===== config.mk =====
export PLATFORM = asap7
export DESIGN_NAME = seq_det_ctrl
export DESIGN_NICKNAME = d
export VERILOG_FILES = /design/src/rtl/seq_det_ctrl.sv
export SDC_FILE = /design/constraint.sdc
export NUM_CORES = 1
export LEC_CHECK = 0
export BUFFER_PORTS_ARGS = -buffer_cell BUFx2_ASAP7_75t_R
export CORE_UTILIZATION = 30
export CORNER = BC
export CTS_BUF_LIST = BUFx4_ASAP7_75t_R BUFx8_ASAP7_75t_R BUFx16f_ASAP7_75t_R
export DETAILED_ROUTE_END_ITERATION = 10
export PLACE_DENSITY = 0.46
export REMOVE_ABC_BUFFERS = 1
export SYNTH_ARGS = -nofsm -noshare
export SYNTH_HDL_FRONTEND = slang
export SYNTH_SLANG_ARGS = --single-unit

===== constraint.sdc =====
# times in ps, capacitances in fF
create_clock -name clk -period 700 [get_ports clk]
set_clock_uncertainty 15 [all_clocks]
set_input_delay 140 -clock clk [delete_from_list [all_inputs] [get_ports clk]]
set_output_delay 140 -clock clk [all_outputs]
set_load 5 [all_outputs]

===== src/rtl/seq_det_ctrl.sv =====
// Run-control and configuration for the serial pattern detector: programmable
// pattern/length/overlap, windowed runs, match pulse and count, level irq.
module seq_det_ctrl #(
    parameter int PAT_W = 5,
    parameter int CNT_W = 8,
    parameter int WIN_W = 16
) (
    input  logic             clk,
    input  logic             reset_n,
    input  logic             cfg_we,
    input  logic [PAT_W-1:0] cfg_pattern,
    input  logic [3:0]       cfg_len,
    input  logic             cfg_overlap,
    input  logic [WIN_W-1:0] cfg_window,
    input  logic             start,
    input  logic             abort,
    input  logic             d_in,
    input  logic             d_valid,
    output logic             q_out,
    output logic             busy,
    output logic             done,
    output logic             cfg_err,
    output logic [CNT_W-1:0] match_cnt,
    output logic             irq,
    input  logic             irq_ack
);
    localparam logic [1:0] S_IDLE = 2'd0;
    localparam logic [1:0] S_RUN  = 2'd1;
    localparam logic [1:0] S_DONE = 2'd2;

    localparam logic [3:0]       PAT_MAX = 4'(PAT_W);
    localparam logic [3:0]       DEF_LEN = (PAT_W < 5) ? 4'(PAT_W) : 4'd5;
    localparam logic [PAT_W-1:0] DEF_PAT = PAT_W'(5'b10101);
    localparam logic [CNT_W-1:0] CNT_MAX = '1;

    logic [1:0]       state;
    logic [PAT_W-1:0] pat_r;
    logic [3:0]       len_r;
    logic             ovl_r;
    logic [WIN_W-1:0] win_r;
    logic [PAT_W-1:0] hist;
    logic [3:0]       bits_seen;
    logic [WIN_W-1:0] win_cnt;

    // Reset asserts asynchronously but is released on a clock edge.
    logic [1:0] rst_sync;
    logic       rst_n;
    always_ff @(posedge clk or negedge reset_n) begin
        if (!reset_n) rst_sync <= 2'b00;
        else          rst_sync <= {rst_sync[0], 1'b1};
    end
    assign rst_n = rst_sync[1];

    logic [PAT_W-1:0] hist_next;
    logic [PAT_W-1:0] len_mask;
    logic [3:0]       seen_next;
    logic             hit;
    logic             last_bit;
    logic             cfg_ok;

    always_comb begin
        hist_next = PAT_W'({hist, d_in});
        len_mask  = '0;
        for (int i = 0; i < PAT_W; i++) len_mask[i] = (4'(i) < len_r);
        seen_next = (bits_seen == PAT_MAX) ? bits_seen : bits_seen + 4'd1;
        hit       = (seen_next >= len_r) && (((hist_next ^ pat_r) & len_mask) == '0);
        last_bit  = (win_r != '0) && (win_cnt == WIN_W'(1));
        cfg_ok    = (cfg_len != 4'd0) && (cfg_len <= PAT_MAX);
    end

    assign busy = (state == S_RUN);
    assign done = (state == S_DONE);

    always_ff @(posedge clk or negedge rst_n) begin
        if (!rst_n) begin
            state     <= S_IDLE;
            pat_r     <= DEF_PAT;
            len_r     <= DEF_LEN;
            ovl_r     <= 1'b1;
            win_r     <= '0;
            hist      <= '0;
            bits_seen <= '0;
            win_cnt   <= '0;
            match_cnt <= '0;
            q_out     <= 1'b0;
            cfg_err   <= 1'b0;
            irq       <= 1'b0;
        end else begin
            q_out   <= 1'b0;
            cfg_err <= 1'b0;
            if (cfg_we) begin
                if (state == S_IDLE && cfg_ok) begin
                    pat_r <= cfg_pattern;
                    len_r <= cfg_len;
                    ovl_r <= cfg_overlap;
                    win_r <= cfg_window;
                end else begin
                    cfg_err <= 1'b1;
                end
            end
            case (state)
                S_IDLE: begin
                    if (start) begin
                        state     <= S_RUN;
                        hist      <= '0;
                        bits_seen <= '0;
                        match_cnt <= '0;
                        win_cnt   <= win_r;
                    end
                end
                S_RUN: begin
                    // Abort beats everything, including a final window bit.
                    if (abort) begin
                        state <= S_IDLE;
                    end else if (d_valid) begin
                        if (hit) begin
                            q_out <= 1'b1;
                            if (match_cnt != CNT_MAX) match_cnt <= match_cnt + 1'b1;
                        end
                        if (hit && !ovl_r) begin
                            hist      <= '0;
                            bits_seen <= '0;
                        end else begin
                            hist      <= hist_next;
                            bits_seen <= seen_next;
                        end
                        if (win_r != '0) win_cnt <= win_cnt - 1'b1;
                        if (last_bit) begin
                            state <= S_DONE;
                            irq   <= 1'b1;
                        end
                    end
                end
                S_DONE: begin
                    if (irq_ack && irq) begin
                        irq   <= 1'b0;
                        state <= S_IDLE;
                    end
                end
                default: state <= S_IDLE;
            endcase
        end
    end
endmodule


Yosys cells after proc, flatten, opt, wreduce, memory -nomap -nowiden
Cells that the tools add are included.

Flip-flop bits (word level): 65. Input port bits: 34.

$add $sub $neg: 3. $lt $le $gt $ge: 7. Eq/ne operators: 15. Muxes and demuxes: 39. Bitwise gates (word level): 2. Reductions and logical operators: 19.

Operator list (count): 2-to-1 mux 16 bit (4); 2-to-1 mux 8 bit (5); 2-to-1 mux 4 bit (9); case mux 16 bit (2 select lines) (1); == test 16 x 1 -> 1 bit, second input constant (1); case mux 4 bit (2 select lines) (2); case mux 8 bit (2 select lines) (1); nonzero test 16 bit (1); subtractor 16 x 1 -> 16 bit, second input constant (1); 2-to-1 mux 1 bit (10); 2-to-1 mux 2 bit (5); inequality test 2 x 1 -> 1 bit, second input constant (5); AND reduction 5 bit (2); adder 8 x 1 -> 8 bit, second input constant (1); less-than comparator 1 x 4 -> 1 bit, first input constant (2); less-than comparator 2 x 4 -> 1 bit, first input constant (2); inequality test 8 bit, second input constant (1); AND reduction 4 bit (2); logical AND 1 bit (6); inequality test 2 bit, second input constant (3); case mux 2 bit (3 select lines) (1); AND reduction 6 bit (1); bitwise AND 5 bit (1); zero test 5 bit (1); other kinds (16) (17).

Logic depth before layout (Yosys ltp)
Gate-level depths: netlist of run 1.

Depth after elaboration: 9. Depth in mapped cells: 9.

Worst setup path before layout of run 1
OpenSTA, ideal clock, no wires.

Path kind: input to register. Start: input d_in. End: register match_cnt[3]. Library setup time: 14.8 ps. Arrival: 283.1 ps. Required time: 670.2 ps. Path slack: 387.1 ps. Cell stages on the path: 7. Buffers on the path: 0. Path through: OR2x2 -> AO32x1 -> AND5x1 -> OA21x2 -> AND2x2 -> AND3x1 -> AO221x2.

Cells in the longest elaborated chain, start to end: 6.

Ends and longest elaborated chain: from (decl) (RTL line 17) `input logic d_in,`; XOR 5 bit (RTL line 66) `hit = (seen_next >= len_r) && (((hist_next ^ pat_r) & len_mask) == '0);`; bitwise AND 5 bit (RTL line 66); zero test 5 bit (RTL line 66); logical AND 1 bit (RTL line 66); inequality test 2 x 1 -> 1 bit (no source line); AND reduction 6 bit (no source line); to (signal assigned) (RTL line 118) `if (match_cnt != CNT_MAX) match_cnt <= match_cnt + 1'b1;`; to (decl) (RTL line 23) `output logic [CNT_W-1:0] match_cnt,`.

Every way passes these cells. A chain may end at the register's enable or synchronous reset.

Worst setup path after layout of run 1
Start: register state[1]. End: output busy.

Cells in the longest elaborated chain, start to end: 1.

Ends and longest elaborated chain: from (decl) (RTL line 36) `logic [1:0] state;`; from (signal assigned) (RTL line 76) `state <= S_IDLE;`; from (signal assigned) (RTL line 104) `state <= S_RUN;`; from (signal assigned) (RTL line 114) `state <= S_IDLE;`; == test 2 x 1 -> 1 bit (RTL line 71) `assign busy = (state == S_RUN);`; to (decl) (RTL line 20) `output logic busy,`.

Every way passes these cells.

==> impl_results.md, run 1 <==
* Critical-path top delay cell: INVx1
* Root Buffer: BUFx4
* DRC viols at 0
* M3 WL post-DR at 505 um
* Register area share after synthesis at about 47%
* Max Freq at 2020 MHz
* Post-route antenna net violation count at 0
* Max Cap Violations at 0
* First drt pass iteration count at 4
* CTS tree: done
* Crit-path cells: NAND2x1 > INVx1 > BUFx2
* Highest Signal Layer: M5
* Final HPWL DP at around 770 um
* Htree depth at 3
* Max IR drop VDD at 1.29 mV
* Cell Area, Synth at around 53 um2
* Fillcell total at between 800 and 900
* CP Capture Type: output port
* Startpoint type of the worst setup path: flip-flop
* Yosys top cell by area: DFFASRHQNx1
* Gr ovfl total at 0
* FF+latch count, synth at 65
* Post-CTS sizing at 0
* Static leakage at approximately 29 nW
* Global-route wire length before repair at 1.75 mm
* Worst skew pair latency at ~47 ps
* Longest Clk Path Bufs at 2
* Largest net degree at the start of global routing at 64
* Initial Util at 30.8%
* Worst EP required at 545 ps
* Via count at 3850
* Hold depth at 1
* Slew @ Worst Pin at approximately 220 ps
* Die area at approximately 230 um2
* Fin Setup TNS at 0 ps
* Hold buffer count at cts at 0
* FP Rows at 48
* Synth cell types at 38
* CTS buffer count at 9
* Io pins at 47
* Critical path class: flip-flop to output port
* Final worst path period need at slightly below 500 ps
* PortBufs at 46
* Slew Limit Headroom at about a third
* Die Wd at 15.3 um
* R2R depth at 6
* Max-slew violations at 0
* PnR Total Power at roughly 0.50 mW
* Post-route cell area at 62.1 um2
* Placed cell area at 60.4 um2
* Final WL at 1.12 mm
* CP top delay family: buffers and inverters
* Cells after synthesis at 367
* Fin cells at between 500 and 600
* Critical Path Stages at 3
* Number of global-route vias before repair at 3478
* Yosys warnings at 1
* Ys async rst share at 100%
* Layout cell share with drive strength beyond 1 at ~29%
* Main synth FF type: DFFASRHQNx1
* Via-to-Cell Ratio at 6.71
* Synth top area cells: DFFASRHQNx1 (47%), OA21x2 (6.4%), AO21x1 (5.8%)
* Final Util at ~36%
* Core area at approximately 170 um2
* Status: complete, no violations
* Buffer and inverter count on the worst path at 2
* Die height at ~15 um
* Global Route Usage Sum at 6.05%
* WL M4 at approximately 85 um
* Final RePlAce weighted congestion at about 0.56
* Total setup buffers inserted after CTS at 0
* CP Max Fanout at 29
* Worst path max stage delay at 92 ps
* Arr. time, crit path at around 340 ps
* Final period utilization at a little over 70%
* CTS Sinks at 65
* Wire per inst at 1.95 um
* Share of Yosys cell area claimed by the top area cell type at 46.7%
* Placed Instances at 558
* RSZ-0062 raised after global routing: false
* Fin nets at 507
* Area Overhead vs Synth at 17.8%
* Drt initial violations at 91
* Cell Pwr Density at 8120 nW/um2
* Wl on M2 at 488 um
* Syn_area_per_cell at 0.144 um2
* Antenna Cells at 0
* CTS clk-pin slew, worst paths at about 16 ps
* Worst hold path type: flip-flop to flip-flop
* # setup viols final at 0
* Final hold vios at 0
==> metrics by stage <==
stage | hold WS, ps | setup slack, ps
global route | 18.7 | 184
global placement | 16.4 | 258
finish | 16.4 | 204
CTS | 16.4 | 200
detailed placement | 16.2 | 255
floorplan | 15.8 | 322
==> state kept, by name, indices dropped and copies added, names as in the netlist, 2 cells and up <==
register,flops
hist,4
win_cnt,16
rst_sync,2
bits_seen,4
state,2
match_cnt,8
len_r,4
pat_r,5
win_r,16
==> cell type report <==
| cell class | instances | area (um2) | share of cell area, % |
|---|---|---|---|
| clock buffers | 14 | 1.65 | 2.65 |
| well taps | 96 | 2.80 | 4.50 |
| tie cells | 66 | 2.89 | 4.65 |
| flip-flops and latches | 65 | 24.6 | 39.7 |
| repair buffers | 48 | 3.65 | 5.87 |
| inverters | 43 | 1.92 | 3.10 |
| clock inverters | 2 | 0.131 | 0.211 |
| multi-input cells | 240 | 24.5 | 39.4 |
==> per-layer routing <==
metal  up-vias  GRT usage, %
M1        1440             -
M2        2155          14.6
M3         214          10.9
M4          41          1.77
M5           0          2.57
M6           0             0
M7           -             0
==> power breakdown <==
| part | internal (mW) | switching [mW] | total, mW |
|---|---|---|---|
| Clock | 0.0576 | 0.0518 | 0.109 |
| Sequential | 0.175 | 0.0454 | 0.221 |
| Combinational | 0.0904 | 0.0840 | 0.174 |
==> placed cells by master, fill, tap and decap left out, types with 2 or more instances in the layout <==
cell type / Yosys / final
AND2x2: 15 / 15
AND3x1: 23 / 23
AND4x1: 10 / 10
AND5x1: 3 / 3
AO21x1: 35 / 35
AO221x2: 4 / 4
AO22x1: 6 / 6
AO22x2: 2 / 2
AO32x1: 13 / 13
AOI21x1: 9 / 9
AOI22x1: 3 / 3
BUFx2: 13 / 46
BUFx4: 0 / 11
BUFx8: 1 / 3
DFFASRHQNx1: 65 / 65
INVx1: 41 / 40
INVx2: 2 / 4
NAND2x1: 27 / 27
NOR2x1: 19 / 19
OA211x2: 5 / 5
OA21x2: 33 / 33
OA22x2: 2 / 2
OAI21x1: 5 / 5
OAI22x1: 4 / 4
OR3x1: 8 / 8
TIEHIx1: 1 / 66
XNOR2x2: 4 / 4
==> kinds of logic after synthesis <==
logic type	Yosys count	share of synthesized area, %
flip-flops	65	46.7
AO/OA/AOI/OAI	124	25.8
buffers and inverters	61	6.80
XOR/XNOR	4	1.22
other	1	0.0829
AND/OR/NAND/NOR	112	19.4
==> path summary, 6_finish.rpt <==
| check | from | endpoint | slack, ps |
|---|---|---|---|
| max in group asynchronous | rst_sync[1] | ovl_r | 522 |
| min reg2reg | rst_sync[0] | rst_sync[1] | 16 |
| min in group asynchronous | rst_sync[1] | win_r[3] | 65 |
| max | state[1] | busy | 204 |
| max reg2reg | state[1] | win_cnt[7] | 283 |
| min | rst_sync[0] | rst_sync[1] | 16 |
==> cell usage after synthesis (2+ instances only) <==
| cell type | n |
|---|---|
| DFFASRHQNx1 | 65 |
| INVx1 | 41 |
| AO21x1 | 35 |
| OA21x2 | 33 |
| NAND2x1 | 27 |
| AND3x1 | 23 |
| NOR2x1 | 19 |
| AND2x2 | 15 |
| AO32x1 | 13 |
| BUFx2 | 13 |
| AND4x1 | 10 |
| AOI21x1 | 9 |
| OR3x1 | 8 |
| AO22x1 | 6 |
| OA211x2 | 5 |
| OAI21x1 | 5 |
| AO221x2 | 4 |
| OAI22x1 | 4 |
| XNOR2x2 | 4 |
| AND5x1 | 3 |
| AOI22x1 | 3 |
| BUFx6f | 3 |
| AO22x2 | 2 |
| INVx2 | 2 |
| OA22x2 | 2 |
Power figures use the tool's default switching activity.
==> run 2, diff against run 1 <==
Clock period 700 ps to 480 ps, I/O delays scaled along.
==> run 2 against run 1 <==
  * Setup slack got worse by 68 ps
  * First-iteration DRC count rose by 15%
  * Design area fell by 0.19%
  * Cell count fell by 0.17%
  * Non-clock buffer count rose by 1
  * Wire length rose by 1.7%
==> impl_results.md, run 2 (same netlist as run 1, synthesis figures left out) <==
* Status: complete, no violations
* FF-to-FF Start: state[0]
* DRC viols at 0 (unchanged)
* Worst r2r dst: win_cnt[6]
* Hold Crit Start: rst_sync[0]
* Worst Setup SP: state[0]
* CP most frequent cell: INVx1
* R2R depth at 8 (+2)
* Critical-path top delay cell: INVx1
* Arr. time, crit path at 233 ps (-108 ps)
* CTS Sinks at 65 (unchanged)
* Global Route Usage Sum at 6.23% (+0.18 points)
* Number of global-route vias before repair at 3566 (+2.5%)
* Worst hold path type: flip-flop to flip-flop
* CP top delay family: buffers and inverters
* CTS clk-pin slew, worst paths at 15 ps (about the same)
* RSZ-0062 raised after global routing: false
* Final WL at 1.14 mm (+1.7%)
* Top Registers: win_cnt (16), win_r (16), match_cnt (8)
* Io pins at 47 (unchanged)
* Final HPWL DP at 793 um (+2.9%)
* Die area at 233 um2 (unchanged)
* Most frequent cells in the layout: TIEHIx1 (66), DFFASRHQNx1 (65), BUFx2 (46), INVx1 (40), AO21x1 (35)
* Max-slew violations at 0 (unchanged)
* Root Buffer: BUFx4
* DP Worst Slack at 132 ps (-123 ps)
* Fin nets at 508 (+0.20%)
* CTS buffer count at 9 (unchanged)
* Area Overhead vs Synth at 17.6%
* CTS tree: done
* Cell Pwr Density at 11600 nW/um2 (+44%)
* Hold buffer count at cts at 0 (unchanged)
* First drt pass iteration count at 3 (-1)
* Longest Clk Path Bufs at 2 (unchanged)
* Initial Util at 30.8% (unchanged)
* Final RePlAce weighted congestion at 0.529 (-4.7%)
* Post-route cell area at 62.0 um2 (-0.19%)
* Post-CTS sizing at 0 (unchanged)
* Largest net degree at the start of global routing at 64 (unchanged)
* Startpoint type of the worst setup path: flip-flop
* Global-route wire length before repair at 1.81 mm (+3.3%)
* Critical path class: flip-flop to output port
* Final worst path period need at 344 ps
* Worst path max stage delay at 58 ps (-34 ps)
* Max IR drop VDD at 1.96 mV (+53%)
* Htree depth at 3 (unchanged)
* Gr ovfl total at 0 (unchanged)
* Antenna Cells at 0 (unchanged)
* CP Max Fanout at 21 (-28%)
* Final hold vios at 0 (unchanged)
* Fillcell total at 844 (-5.9%)
* Slew Limit Headroom at 23.4% (-8.2 points)
* FF-to-FF setup slack at 165 ps (-118 ps)
* Placed cell area at 60.4 um2 (+0.14%)
* Drt initial violations at 105 (+15%)
* Max Freq at 2910 MHz
* # setup viols final at 0 (unchanged)
* Via-to-Cell Ratio at 6.65 (-0.84%)
* Slew @ Worst Pin at 245 ps (+26.3 ps)
* Final period utilization at between 70% and 80%
* FP Rows at 48 (unchanged)
* Buffer and inverter count on the worst path at 3 (+1)
* PortBufs at 46 (unchanged)
* Hold depth at 1 (unchanged)
* Fin Setup TNS at 0 ps (unchanged)
* Worst skew pair latency at 47 ps (about the same)
* Layout cell share with drive strength beyond 1 at 28.9% (-0.15 points)
* Via count at 3811 (-1.0%)
* Die height at 15.3 um (unchanged)
* Crit-path cells: INVx1 > NAND2x1 > INVx1 > BUFx2
* Worst hold endpoint: rst_sync[1]
* Post-route setup slack at 136 ps (-68.4 ps)
* Wire per inst at 1.99 um (+1.9%)
* Leading cell type in the layout, fill and taps excluded: TIEHIx1
* Total setup buffers inserted after CTS at 0 (unchanged)
* Core area at 171 um2 (unchanged)
* Worst EP required at 369 ps (-176 ps)
* CP Capture Type: output port
* Die Wd at 15.3 um (unchanged)
* Post-route antenna net violation count at 0 (unchanged)
* Final Util at 36.2% (-0.068 points)
* Static leakage at 28.9 nW (about the same)
* Max Cap Violations at 0 (unchanged)
* PnR Total Power at 0.723 mW (+43%)
run 2: changes by cell type in the layout (fill, tap and decap cells not counted), sizes merged:
| cell | change |
|---|---|
| BUF | +1 |
| INV | -2 |
run 2: how the worst max path moves through the flow:
stage,to,depth (start not counted)
2_1_floorplan,win_cnt[7],5
3_3_place_gp,pat_r[1],7
3_5_place_dp,win_r[7],7
4_1_cts,busy,3
5_1_grt,busy,4
6_report,busy,4
run 2: layout make-up:
cell class / count / area [um2] / area share, %
tie: 66 / 2.89 / 4.65
clock buffer: 14 / 1.57 / 2.54
inverter: 43 / 1.92 / 3.10
sequential: 65 / 24.6 / 39.7
timing repair buffer: 49 / 3.73 / 6.02
tap: 96 / 2.80 / 4.51
multi-input combinational: 240 / 24.5 / 39.4
run 2: stage by stage:
| step | cells | hold WS, ps |
|---|---|---|
| after global routing | 573 | 18.7 |
| after CTS | 573 | 16.5 |
| after floorplan | 414 | 15.8 |
| after detailed placement | 559 | 16.3 |
| after global placement | 558 | 16.2 |
| final | 573 | 16.5 |
run 2: power breakdown:
part | internal [mW] | total, mW | switching [mW]
registers | 0.256 | 0.322 | 0.0661
logic | 0.131 | 0.254 | 0.123
clock network | 0.0778 | 0.147 | 0.0688
run 2: layer usage:
layer	GRT usage (%)	vias up	wire length, um
M1	-	1440	-
M2	14.6	2171	494
M3	11.7	171	536
M4	2.37	29	74
M5	1.84	0	33
M6	0	0	0
M7	0	-	0
